$ cat src/rtl/chess_input_ctrl.sv
// Chess-clock input front end: button conditioning (sync, debounce, press pulse) and turn FSM.
// Optional macro MOVE_COUNTER_EN enables the saturating full-move counter on MOVES.
module chess_input_ctrl #(
  parameter int DEBOUNCE_CYCLES = 1000000,
  parameter int DB_W            = 20
) (
  input  logic       CLK,
  input  logic       CLR_N,
  input  logic       BTN_P1,
  input  logic       BTN_P2,
  input  logic       BTN_PAUSE,
  input  logic       BTN_NEW,
  input  logic       OVERFLOW1,
  input  logic       OVERFLOW2,
  output logic       CE,
  output logic       SELECT,
  output logic       STOP,
  output logic       GAME_CLR,
  output logic       GAME_OVER,
  output logic       LOSER,
  output logic [9:0] MOVES
);

  localparam int              NB      = 4;
  localparam logic [DB_W-1:0] DB_LAST = DB_W'(DEBOUNCE_CYCLES - 1);

  typedef enum logic [2:0] {IDLE, RUN_P1, RUN_P2, PAUSED, FLAG} state_t;

  logic [NB-1:0]   btn_raw;
  logic [NB-1:0]   sync1_q, sync1_d, sync2_q, sync2_d;
  logic [NB-1:0]   level_q, level_d, pulse_q, pulse_d;
  logic [DB_W-1:0] cnt_q [NB];
  logic [DB_W-1:0] cnt_d [NB];

  assign btn_raw = {BTN_NEW, BTN_PAUSE, BTN_P2, BTN_P1};

  // Debounce: a level is accepted only after it differs from the accepted one for DEBOUNCE_CYCLES samples.
  always_comb begin
    sync1_d = btn_raw;
    sync2_d = sync1_q;
    level_d = level_q;
    pulse_d = '0;
    for (int i = 0; i < NB; i++) begin
      cnt_d[i] = '0;
      if (sync2_q[i] != level_q[i]) begin
        if (cnt_q[i] == DB_LAST) begin
          level_d[i] = sync2_q[i];
          pulse_d[i] = sync2_q[i];
        end else begin
          cnt_d[i] = cnt_q[i] + DB_W'(1);
        end
      end
    end
  end

  always_ff @(posedge CLK or negedge CLR_N) begin
    if (!CLR_N) begin
      sync1_q <= '0;
      sync2_q <= '0;
      level_q <= '0;
      pulse_q <= '0;
      for (int i = 0; i < NB; i++) cnt_q[i] <= '0;
    end else begin
      sync1_q <= sync1_d;
      sync2_q <= sync2_d;
      level_q <= level_d;
      pulse_q <= pulse_d;
      for (int i = 0; i < NB; i++) cnt_q[i] <= cnt_d[i];
    end
  end

  logic new_p, pause_p, p2_p, p1_p;
  assign {new_p, pause_p, p2_p, p1_p} = pulse_q;

  state_t state_q, state_d;
  logic   ce_q, ce_d, select_q, select_d, stop_q, stop_d;
  logic   game_clr_q, game_clr_d, clr_hold_q, clr_hold_d;
  logic   game_over_q, game_over_d, loser_q, loser_d;

  // Priority: NEW, then the running player's overflow, then PAUSE, then player presses.
  always_comb begin
    state_d    = state_q;
    loser_d    = loser_q;
    clr_hold_d = 1'b0;
    game_clr_d = clr_hold_q;
    if (new_p) begin
      state_d    = IDLE;
      loser_d    = 1'b0;
      game_clr_d = 1'b1;
      clr_hold_d = 1'b1;
    end else begin
      case (state_q)
        IDLE: begin
          if (p1_p)      state_d = RUN_P2;
          else if (p2_p) state_d = RUN_P1;
        end
        RUN_P1: begin
          if (OVERFLOW1) begin
            state_d = FLAG;
            loser_d = 1'b0;
          end else if (pause_p) state_d = PAUSED;
          else if (p1_p)        state_d = RUN_P2;
        end
        RUN_P2: begin
          if (OVERFLOW2) begin
            state_d = FLAG;
            loser_d = 1'b1;
          end else if (pause_p) state_d = PAUSED;
          else if (p2_p)        state_d = RUN_P1;
        end
        PAUSED: begin
          if (pause_p) state_d = select_q ? RUN_P2 : RUN_P1;
        end
        FLAG:    state_d = FLAG;
        default: state_d = IDLE;
      endcase
    end

    ce_d        = (state_d != IDLE);
    stop_d      = !((state_d == RUN_P1) || (state_d == RUN_P2));
    game_over_d = (state_d == FLAG);
    select_d    = select_q;
    if ((state_d == IDLE) || (state_d == RUN_P1)) select_d = 1'b0;
    else if (state_d == RUN_P2)                   select_d = 1'b1;
  end

  always_ff @(posedge CLK or negedge CLR_N) begin
    if (!CLR_N) begin
      state_q     <= IDLE;
      ce_q        <= 1'b0;
      select_q    <= 1'b0;
      stop_q      <= 1'b1;
      game_clr_q  <= 1'b1;
      clr_hold_q  <= 1'b1;
      game_over_q <= 1'b0;
      loser_q     <= 1'b0;
    end else begin
      state_q     <= state_d;
      ce_q        <= ce_d;
      select_q    <= select_d;
      stop_q      <= stop_d;
      game_clr_q  <= game_clr_d;
      clr_hold_q  <= clr_hold_d;
      game_over_q <= game_over_d;
      loser_q     <= loser_d;
    end
  end

  assign CE        = ce_q;
  assign SELECT    = select_q;
  assign STOP      = stop_q;
  assign GAME_CLR  = game_clr_q;
  assign GAME_OVER = game_over_q;
  assign LOSER     = loser_q;

`ifdef MOVE_COUNTER_EN
  logic [9:0] moves_q, moves_d;

  // A full move completes when player 2 hands the turn back to player 1.
  always_comb begin
    moves_d = moves_q;
    if (new_p) begin
      moves_d = '0;
    end else if ((state_q == RUN_P2) && !OVERFLOW2 && !pause_p && p2_p &&
                 (moves_q != 10'd999)) begin
      moves_d = moves_q + 10'd1;
    end
  end

  always_ff @(posedge CLK or negedge CLR_N) begin
    if (!CLR_N) moves_q <= '0;
    else        moves_q <= moves_d;
  end

  assign MOVES = moves_q;
`else
  assign MOVES = 10'd0;
`endif

endmodule

$ cat config.mk
export PLATFORM = ihp-sg13g2
export DESIGN_NAME = chess_input_ctrl
export DESIGN_NICKNAME = d
export VERILOG_FILES = /design/src/rtl/chess_input_ctrl.sv
export SDC_FILE = /design/constraint.sdc
export NUM_CORES = 1
export LEC_CHECK = 0
export ABC_CLOCK_PERIOD_IN_PS = 1050
export BUFFER_PORTS_ARGS = -buffer_cell sg13g2_buf_2
export CORE_MARGIN = 20
export CORE_UTILIZATION = 50
export DETAILED_ROUTE_END_ITERATION = 10
export GPL_ROUTABILITY_DRIVEN = 0
export PLACE_DENSITY = 0.83
export SLEW_MARGIN = 15
export SYNTH_ARGS = -nofsm -noshare
export SYNTH_HDL_FRONTEND = slang
export SYNTH_SLANG_ARGS = --single-unit
$ cat constraint.sdc
create_clock -name CLK -period 1.05 [get_ports CLK]
set_input_delay 0.105 -clock CLK [delete_from_list [all_inputs] [get_ports CLK]]
set_output_delay 0.105 -clock CLK [all_outputs]
set_load 0.1 [all_outputs]
==> results of run 1 <==
[per-layer routing]
layer,GRT usage,share of wire
Metal3,0.0892,0.39
Metal2,0.164,0.59
Metal4,0.000147,0.021
Metal5,0,0
[sequential cells by signal (all words and copies together), names as in the netlist]
name,count
GAME_CLR,1
CE,1
sync1_q,4
sync2_q,4
state_q,2
pulse_q,4
LOSER,1
level_q,4
SELECT,1
clr_hold_q,1
GAME_OVER,1
cnt_q,80
STOP,1
[final cells by class]
class                           instances  area [um^2]
Clock buffer                           24          443
Clock inverter                          7         38.1
Fill cell                             822         6250
Inverter                               31          169
Multi-Input combinational cell        334         3770
Sequential cell                       105         5180
Tie cell                               10         72.6
Timing Repair Buffer                  161         1350
[cell usage in the layout, fill, tap and decap left out, drive strengths merged, types with 13 or more instances in the layout]
cell type,synthesis,final
xnor2,49,49
inv,31,38
nand3,19,19
nand2,29,29
dfrbpq,105,105
nor3,18,18
nor2,104,104
nand4,17,17
buf,32,181
nor4,13,13
xor2,32,32
[kinds of logic (layout without fill, tap and decap cells)]
group / Yosys count / count (layout) / synth area share
AND/OR/NAND/NOR: 238 / 238 / 0.235
flip-flops: 105 / 105 / 0.568
XOR/XNOR: 81 / 81 / 0.130
multiplexers: 3 / 3 / 0.00601
AO/OA/AOI/OAI: 12 / 12 / 0.0128
other: 1 / 10 / 0.000801
buffers and inverters: 63 / 223 / 0.0484
[path summary, 6_finish.rpt]
check                                      from              endpoint  slack, ns  cells past startpoint
max                         cnt_q[60]$_DFF_PN0_   cnt_q[78]$_DFF_PN0_      -0.06                      7
min                                   OVERFLOW2     LOSER$_DFFE_PN0P_       0.06                      5
max reg2reg                 cnt_q[60]$_DFF_PN0_   cnt_q[78]$_DFF_PN0_      -0.06                      7
min reg2reg                sync1_q[2]$_DFF_PN0_  sync2_q[2]$_DFF_PN0_       0.19                      0
max in group asynchronous                 CLR_N  clr_hold_q$_DFF_PN1_       0.64                      3
min in group asynchronous                 CLR_N    cnt_q[6]$_DFF_PN0_       0.08                      2
[report_power, final]
group          total [mW]  internal, mW  switching (mW)
logic               0.282        0.0790           0.203
registers            5.46          5.44          0.0158
clock network        2.22          1.25           0.978
total                7.96          6.77            1.20
[critical path: cells and delay by family (launching register included)]
| kind | cells | cell delay (ns) |
|---|---|---|
| flops | 1 | 0.20 |
| buf+inv | 2 | 0.26 |
| simple gates | 4 | 0.40 |
| xor+xnor | 1 | 0.14 |
[cells in the mapped netlist, types with 4 or more instances]
cell / count / share of area
nand2_1: 28 / 0.022
a21oi_1: 4 / 0.0040
nor3_1: 18 / 0.018
o21ai_1: 5 / 0.0050
and4_1: 11 / 0.018
nor2b_1: 4 / 0.0040
inv_1: 31 / 0.019
dfrbpq_1: 105 / 0.57
nor4_1: 11 / 0.013
nand3_1: 19 / 0.019
xnor2_1: 49 / 0.078
buf_1: 22 / 0.018
and2_1: 4 / 0.0040
nor2_1: 103 / 0.082
or4_1: 8 / 0.013
and3_1: 4 / 0.0056
xor2_1: 32 / 0.051
nand4_1: 17 / 0.020
buf_2: 8 / 0.0080
[repair_timing]
| action | in CTS | in global routing |
|---|---|---|
| hold buffers | 4 | 0 |
| setup endpoints to repair | 27 | 62 |
| gates resized for setup | 18 | 55 |
| setup buffers | 11 | 24 |
| pin swaps | 16 | 41 |
| endpoints found under the hold margin | 4 | 0 |
==> run summary, run 1 <==
Status = complete, but fails checks
Failing checks = max-fanout violations, negative setup slack
Initial antenna violation count = 0
Leakage Power = 453 nW
Pwr dens = 723 mW/mm^2
Slew HR = 0.877
Ant. Diodes = 0
CTS buffer count = 17
Finished Cell Area = 0.0110 mm^2
Worst hold path class = primary input to register
Tapcells = 0
Critical Path RT = 1.27 ns
Final ANT Viol Nets = 0
# IOs = 24
Max-cap violation count = 0
DR DRC count = 0
Largest net degree at the start of global routing = 17
WL final = 14200 um
Max Root-Sink Buffers = 2
Die Width = 175 um
DR vias = 3807
Via density = 5.67
Number of library cell types mapped by synthesis = 31
Hpwl dp = 9840 um
Initial Utilization = 0.525
First-pass GRT wire length = 22300 um
Placed cell areas = 0.00994 mm^2
Slowest stage delay, CP = 0.20 ns
Critical Path, Cell by Cell = nand4_1 > buf_2 > nor4_2 > buf_2 > nand4_1 > xor2_1 > nor2_2
Hold Worst Slack = 0.0607 ns
Total power = 7.96 mW
TritonRoute pass-1 iters = 4
Unrepaired setup endpoints after global routing = true
Setup Skew = 0.00625 ns
CP arrival = 1.33 ns
Clk sink count = 105
Finished Layout Cells = 672
Vias in the first global route = 3840
Startpoint types = register
Metal4 WL = 293 um
Setup slack after layout = -0.0617 ns
Fmax = 900 MHz
Die footprint = 0.0305 mm^2
Min Tclk post-route = 1.11 ns
CP max FO = 6
CTS H-tree lvls = 4
Row cnt = 34
CP max-delay cell = dfrbpq_1
Metal2 wire length = 8380 um
Core Box Area = 0.0173 mm^2
Dpl cells = 603
Area grow syn2layout = 21.6%
Layout cell share with drive strength beyond 1 = 0.205
Initial DRC count = 143
Total track usage = 0.0612
Max-fanout violation count = 1
Finish-stage setup viols = 18
Yosys reg bits = 105
Area of the mapped netlist = 0.00906 mm^2
Synthesis Warnings = 1
Endpoint type of the worst setup path = register
Syn_area_per_cell = 18.0 um^2
Routed wl Metal3 = 5520 um
Clock slew at reported path FFs = 0.04 ns
Post-place setup slack = -0.0633 ns
DIE HEIGHT = 175 um
Maximum VDD drop = 32.9 mV
I/O Buffers = 13
Hold Fails Final Rpt = 0
Final #Nets = 668
Later-pin clock latency in the skew report = 0.34 ns
Final period utilization = 1.06
Post-synthesis sequential area ratio = 0.568
WS Path Type = register to register
CTS tree = done
CTS root buffer = buf_4
Remaining global-route overflow = 0
Main synth FF type = dfrbpq_1
Cells after synthesis = 503
Slew @ Worst Pin = 0.309 ns
Final Max Tran Viols = 0
Total negative slack = -0.532 ns
Layout Utilization = 0.638
WL/cell = 21.1 um
Note: power is estimated with default switching activity, not from simulation.
==> run 2, diff against run 1 <==
--- a/config.mk
+++ b/config.mk
@@ -7,7 +7,6 @@
 export LEC_CHECK = 0
 export ABC_CLOCK_PERIOD_IN_PS = 1050
 export BUFFER_PORTS_ARGS = -buffer_cell sg13g2_buf_2
-export CORE_MARGIN = 20
 export CORE_UTILIZATION = 50
 export DETAILED_ROUTE_END_ITERATION = 10
 export GPL_ROUTABILITY_DRIVEN = 0
==> run 2 against run 1 <==
  * The run still ends with max-fanout violations, negative setup slack unresolved
  * Critical path depth is the same
  * Final area grew 1.1%
  * Global-route usage grew 0.84 points
  * Sequential power is essentially flat
  * Sequential share of layout area shrank 0.58 points
  * Power is essentially flat
  * Worst setup slack lost 0.042 ns
  * Clock skew shrank 0.0019 ns
==> run summary, run 2 (synthesis results as in run 1) <==
Most frequent cells in the layout = 115 x buf_1, 87 x dfrbpq_1, 78 x nor2_1 (was 123 x buf_1, 83 x dfrbpq_1, 79 x nor2_1)
Finish-stage setup viols = 31 (was 18)
Max Root-Sink Buffers = 2 (unchanged)
Initial DRC count = 243 (was 143)
Finished Cell Area = 0.0111 mm^2 (was 0.0110 mm^2)
Later-pin clock latency in the skew report = 0.34 ns (about the same)
Hpwl dp = 10000 um (was 9840 um)
Routed wl Metal3 = 5590 um (was 5520 um)
Hold Fails Final Rpt = 0 (unchanged)
CTS buffer count = 17 (unchanged)
Via density = 5.85 (was 5.67)
CTS root buffer = buf_4 (unchanged)
Top reg by flops = cnt_q (unchanged)
Maximum VDD drop = 9.28 mV (was 32.9 mV)
Initial Utilization = 0.512 (was 0.525)
TritonRoute pass-1 iters = 4 (unchanged)
Post-place setup slack = -0.0684 ns (was -0.0633 ns)
Reg-to-reg setup timing slack = -0.10 ns (was -0.06 ns)
Setup slack after layout = -0.104 ns (was -0.0617 ns)
DIE HEIGHT = 170 um (was 175 um)
Worst hold path class = primary input to asynchronous set/reset pin (was primary input to register)
WL/cell = 21.4 um (was 21.1 um)
CTS tree = done (unchanged)
Slew @ Worst Pin = 0.251 ns (was 0.309 ns)
Worst R2R Start = cnt_q[67]$_DFF_PN0_ (was cnt_q[60]$_DFF_PN0_)
Dpl cells = 614 (was 603)
WS Path Type = register to register (unchanged)
Final ANT Viol Nets = 0 (unchanged)
Commonest non-fill, non-tap cell in the layout = buf_1 (unchanged)
Total track usage = 0.0696 (was 0.0612)
Vias in the first global route = 3995 (was 3840)
Placed cell areas = 0.0100 mm^2 (was 0.00994 mm^2)
Unrepaired setup endpoints after global routing = true (unchanged)
Reg2reg path depth = 7 (unchanged)
# IOs = 24 (unchanged)
CP arrival = 1.38 ns (was 1.33 ns)
Max-cap violation count = 0 (unchanged)
FILL cells = 791 (was 822)
WL final = 14500 um (was 14200 um)
Clk sink count = 105 (unchanged)
Leakage Power = 489 nW (was 453 nW)
Layout cell share with drive strength beyond 1 = 0.225 (was 0.205)
Status = complete, but fails checks (unchanged)
I/O Buffers = 13 (unchanged)
Max-fanout violation count = 1 (unchanged)
DR vias = 3957 (was 3807)
Slew HR = 0.900 (was 0.877)
Initial antenna violation count = 0 (unchanged)
Critical Path RT = 1.28 ns (was 1.27 ns)
Die Width = 170 um (was 175 um)
Max reg flops = 80 (unchanged)
CTS H-tree lvls = 4 (unchanged)
Tapcells = 0 (unchanged)
Pwr dens = 715 mW/mm^2 (was 723 mW/mm^2)
Final #Nets = 672 (was 668)
Final Max Tran Viols = 0 (unchanged)
Metal4 WL = 658 um (was 293 um)
Min Tclk post-route = 1.15 ns (was 1.11 ns)
First-pass GRT wire length = 23800 um (was 22300 um)
Die footprint = 0.0288 mm^2 (was 0.0305 mm^2)
Setup Skew = 0.00437 ns (was 0.00625 ns)
Metal2 wire length = 8220 um (was 8380 um)
Endpoint type of the worst setup path = register (unchanged)
Failing checks = max-fanout violations, negative setup slack (unchanged)
Final period utilization = 1.10 (was 1.06)
Startpoint types = register (unchanged)
Reg-to-Reg End = cnt_q[77]$_DFF_PN0_ (was cnt_q[78]$_DFF_PN0_)
Clock slew at reported path FFs = 0.04 ns (about the same)
CP max FO = 6 (unchanged)
Row cnt = 35 (was 34)
Area grow syn2layout = 22.9% (was 21.6%)
Largest net degree at the start of global routing = 17 (unchanged)
Ant. Diodes = 0 (unchanged)
Finished Layout Cells = 676 (was 672)
Remaining global-route overflow = 0 (unchanged)
Fmax = 867 MHz (was 900 MHz)
Layout Utilization = 0.629 (was 0.638)
DR DRC count = 0 (unchanged)
Core Box Area = 0.0177 mm^2 (was 0.0173 mm^2)
==> run 2: what timing repair did <==
item / in CTS / in global routing
pin swaps: 23 / 51
resized for setup: 22 / 62
endpoints found under the setup margin: 38 / 66
hold endpoints to repair: 4 / 0
hold buffers: 4 / 0
setup buffers: 5 / 22
==> run 2: final cells by class <==
type | count | area [um^2] | share of cell area
Clock buffer | 24 | 443 | 0.0397
Clock inverter | 7 | 38.1 | 0.00342
Inverter | 31 | 169 | 0.0151
Multi-Input combinational cell | 334 | 3800 | 0.341
Sequential cell | 105 | 5180 | 0.465
Tie cell | 10 | 72.6 | 0.00651
Timing Repair Buffer | 165 | 1450 | 0.130
==> run 2: worst max-delay path by stage <==
stage	from	end	slack [ns]	cells after the start
floorplan	cnt_q[60]$_DFF_PN0_	cnt_q[74]$_DFF_PN0_	-0.04	8
global placement	cnt_q[63]$_DFF_PN0_	cnt_q[73]$_DFF_PN0_	-0.05	6
detailed placement	cnt_q[63]$_DFF_PN0_	cnt_q[73]$_DFF_PN0_	-0.07	6
CTS	cnt_q[63]$_DFF_PN0_	cnt_q[73]$_DFF_PN0_	-0.05	7
global route	cnt_q[67]$_DFF_PN0_	cnt_q[78]$_DFF_PN0_	-0.16	7
finish	cnt_q[67]$_DFF_PN0_	cnt_q[77]$_DFF_PN0_	-0.10	7
==> run 2: through the flow <==
step | power [mW] | hold WS, ns | TNS [ns]
final | 7.96 | 0.0301 | -1.33
after global routing | 8.17 | 0.00901 | -4.01
after CTS | 7.99 | 0.0210 | -0.296
after detailed placement | 5.78 | 0.184 | -0.817
after global placement | 5.77 | 0.184 | -0.207
after floorplan | 5.68 | 0.137 | -0.306
==> run 2: metal layers <==
metal | vias up | part of all wire | track usage
Metal2 | 1795 | 0.57 | 0.198
Metal3 | 107 | 0.39 | 0.0923
Metal5 | - | 0 | 0
Metal1 | 2055 | - | -
Metal4 | 0 | 0.045 | 0
==> run 2: critical path, stage by stage, from the launching register on <==
cell and delay, ns:
dfrbpq_1 0.19, nand4_1 0.16, buf_1 0.12, nor4_2 0.13
buf_2 0.14, nand3_1 0.11, xor2_1 0.13, nor2_2 0.06
==> run 2: report_power, final <==
group          total (mW)  internal (mW)  switching, mW
clock                2.21           1.25          0.961
combinational       0.293         0.0888          0.205
sequential           5.46           5.45         0.0157
total                7.96           6.78           1.18
==> run 3, diff against run 2 <==
--- a/config.mk
+++ b/config.mk
@@ -10,6 +10,7 @@
 export CORE_UTILIZATION = 50
 export DETAILED_ROUTE_END_ITERATION = 10
 export GPL_ROUTABILITY_DRIVEN = 0
+export MAX_ROUTING_LAYER = Metal4
 export PLACE_DENSITY = 0.83
 export SLEW_MARGIN = 15
 export SYNTH_ARGS = -nofsm -noshare
==> run 3 against run 2 <==
  * The flow still finishes with violations (max-fanout violations, negative setup slack)
  * Sequential power is essentially flat
  * Clock skew grew 0.0021 ns
  * Utilization about the same
  * Final area about the same
  * First-iteration DRC count shrank 16%
  * Routed wire length about the same
  * Combinational power is essentially flat
  * Final cell count rose by 0.15%
  * Worst setup slack better by 0.0052 ns
  * Critical path type unchanged
  * Critical endpoint unchanged
==> run summary, run 3 (synthesis results as in run 1) <==
Status = complete, but fails checks (unchanged)
Failing checks = max-fanout violations, negative setup slack (unchanged)
Final period utilization = 1.09 (was 1.10)
Critical Path RT = 1.27 ns (was 1.28 ns)
DIE HEIGHT = 170 um (unchanged)
# IOs = 24 (unchanged)
Final #Nets = 673 (was 672)
CP arrival = 1.37 ns (was 1.38 ns)
Via density = 5.88 (was 5.85)
Startpoint types = register (unchanged)
Hold Fails Final Rpt = 0 (unchanged)
Worst hold path class = primary input to asynchronous set/reset pin (unchanged)
Core Box Area = 0.0177 mm^2 (unchanged)
Die Width = 170 um (unchanged)
Top reg by flops = cnt_q (unchanged)
TritonRoute pass-1 iters = 4 (unchanged)
Initial Utilization = 0.512 (unchanged)
Largest net degree at the start of global routing = 17 (unchanged)
Switching part of the total power = 0.148 (about the same)
Critical Path, Cell by Cell = nand4_1 > buf_1 > nor4_2 > buf_2 > nand3_1 > xor2_1 > nor2_2 (unchanged)
Clk sink count = 105 (unchanged)
P_int = 6.78 mW (about the same)
Routed wl Metal3 = 5550 um (was 5590 um)
Most frequent cells in the layout = 116 x buf_1, 87 x dfrbpq_1, 78 x nor2_1 (was 115 x buf_1, 87 x dfrbpq_1, 78 x nor2_1)
Buf/Inv on CP = 2 (unchanged)
Hold Worst Slack = 0.0291 ns (was 0.0301 ns)
Gate power share = 0.037 (about the same)
Row cnt = 35 (unchanged)
Clock slew at reported path FFs = 0.04 ns (about the same)
Total track usage = 0.0962 (was 0.0696)
Leakage Power = 489 nW (about the same)
Area grow syn2layout = 23.0% (was 22.9%)
Ant. Diodes = 0 (unchanged)
Setup Skew = 0.00651 ns (was 0.00437 ns)
Vias in the first global route = 4038 (was 3995)
Sequential share of power = 0.687 (was 0.686)
Pwr dens = 714 mW/mm^2 (was 715 mW/mm^2)
Initial antenna violation count = 0 (unchanged)
CTS tree = done (unchanged)
Clock power frac = 0.277 (about the same)
Max-cap violation count = 0 (unchanged)
Metal4 WL = 690 um (was 658 um)
First-pass GRT wire length = 23900 um (was 23800 um)
CTS H-tree lvls = 4 (unchanged)
Layout cell share with drive strength beyond 1 = 0.225 (about the same)
Reg2reg path depth = 7 (unchanged)
CTS root buffer = buf_4 (unchanged)
WL final = 14500 um (about the same)
WL/cell = 21.4 um (about the same)
DR DRC count = 0 (unchanged)
Die footprint = 0.0288 mm^2 (unchanged)
Setup slack after layout = -0.0985 ns (was -0.104 ns)
DR vias = 3978 (was 3957)
CTS buffer count = 17 (unchanged)
Metal2 wire length = 8230 um (was 8220 um)
Worst path depth = 7 (unchanged)
Tapcells = 0 (unchanged)
Fmax = 871 MHz (was 867 MHz)
I/O Buffers = 13 (unchanged)
Maximum VDD drop = 9.21 mV (was 9.28 mV)
Slew HR = 0.900 (about the same)
WS Path Type = register to register (unchanged)
Final ANT Viol Nets = 0 (unchanged)
Finish-stage setup viols = 32 (was 31)
Max reg flops = 80 (unchanged)
Hpwl dp = 10000 um (unchanged)
Initial DRC count = 205 (was 243)
Remaining global-route overflow = 0 (unchanged)
Switch Pwr = 1.18 mW (about the same)
Slowest stage delay, CP = 0.19 ns (about the same)
Commonest non-fill, non-tap cell in the layout = buf_1 (unchanged)
Endpoint type of the worst setup path = register (unchanged)
Min Tclk post-route = 1.15 ns (about the same)
Max Root-Sink Buffers = 2 (unchanged)
Unrepaired setup endpoints after global routing = true (unchanged)
Later-pin clock latency in the skew report = 0.34 ns (about the same)
Slew @ Worst Pin = 0.251 ns (about the same)
Total negative slack = -1.27 ns (was -1.33 ns)
Final Max Tran Viols = 0 (unchanged)
Max-fanout violation count = 1 (unchanged)
CP max-delay cell = dfrbpq_1 (unchanged)
CP max FO = 6 (unchanged)
Largest delay contributor family on the critical path = simple AND/OR/NAND/NOR gates (unchanged)
-- run 3: changes by cell type in the layout (fill, tap and decap cells not counted), sizes merged --
cell,before,now
buf,185,186
-- run 3: power groups by stage --
stage	sequential (mW)	combinational, mW	clock (mW)
floorplan	5.53	0.153	0
global placement	5.52	0.259	0
detailed placement	5.52	0.268	0
CTS	5.46	0.284	2.25
global route	5.46	0.320	2.40
finish	5.46	0.293	2.20
-- run 3: layout make-up --
class,count,area (um^2)
clock buffer,24,443
timing repair buffer,166,1460
fill,791,6570
multi-input combinational,334,3800
inverter,31,169
clock inverter,7,38.1
tie,10,72.6
sequential,105,5180
-- run 3: final timing paths --
check | to | from | slack (ns)
setup reg to reg | cnt_q[77]$_DFF_PN0_ | cnt_q[67]$_DFF_PN0_ | -0.1
min in group CLK | LOSER$_DFFE_PN0P_ | OVERFLOW2 | 0.07
hold / removal | cnt_q[61]$_DFF_PN0_ | CLR_N | 0.03
setup / recovery | cnt_q[77]$_DFF_PN0_ | cnt_q[67]$_DFF_PN0_ | -0.1
hold reg to reg | sync2_q[0]$_DFF_PN0_ | sync1_q[0]$_DFF_PN0_ | 0.19
max in group asynchronous | cnt_q[25]$_DFF_PN0_ | CLR_N | 0.68
-- run 3: metal layers --
metal   vias to the layer above  track usage  part of all wire
Metal3                      121       0.0934              0.38
Metal2                     1800        0.196              0.57
Metal5                        -            -                 0
Metal4                        0            0             0.048
Metal1                     2057            -                 -
-- run 3: stage by stage --
step	area (um^2)	worst slack, ns	instances	power (mW)	utilization
finish	11100	-0.0985	677	7.96	0.629
global route	11100	-0.156	677	8.17	0.629
CTS	10700	-0.0459	654	7.99	0.607
detailed placement	10000	-0.0684	614	5.78	0.567
global placement	10000	-0.0474	614	5.77	0.567
floorplan	9250	-0.0447	512	5.68	-
-- run 3: timing repair --
item	in CTS	in global routing
resized for setup	22	62
endpoints found under the hold margin	4	0
hold buffers	4	0
cloned	0	0
pin swaps	23	51
endpoints found under the setup margin	38	66
setup buffers	5	23
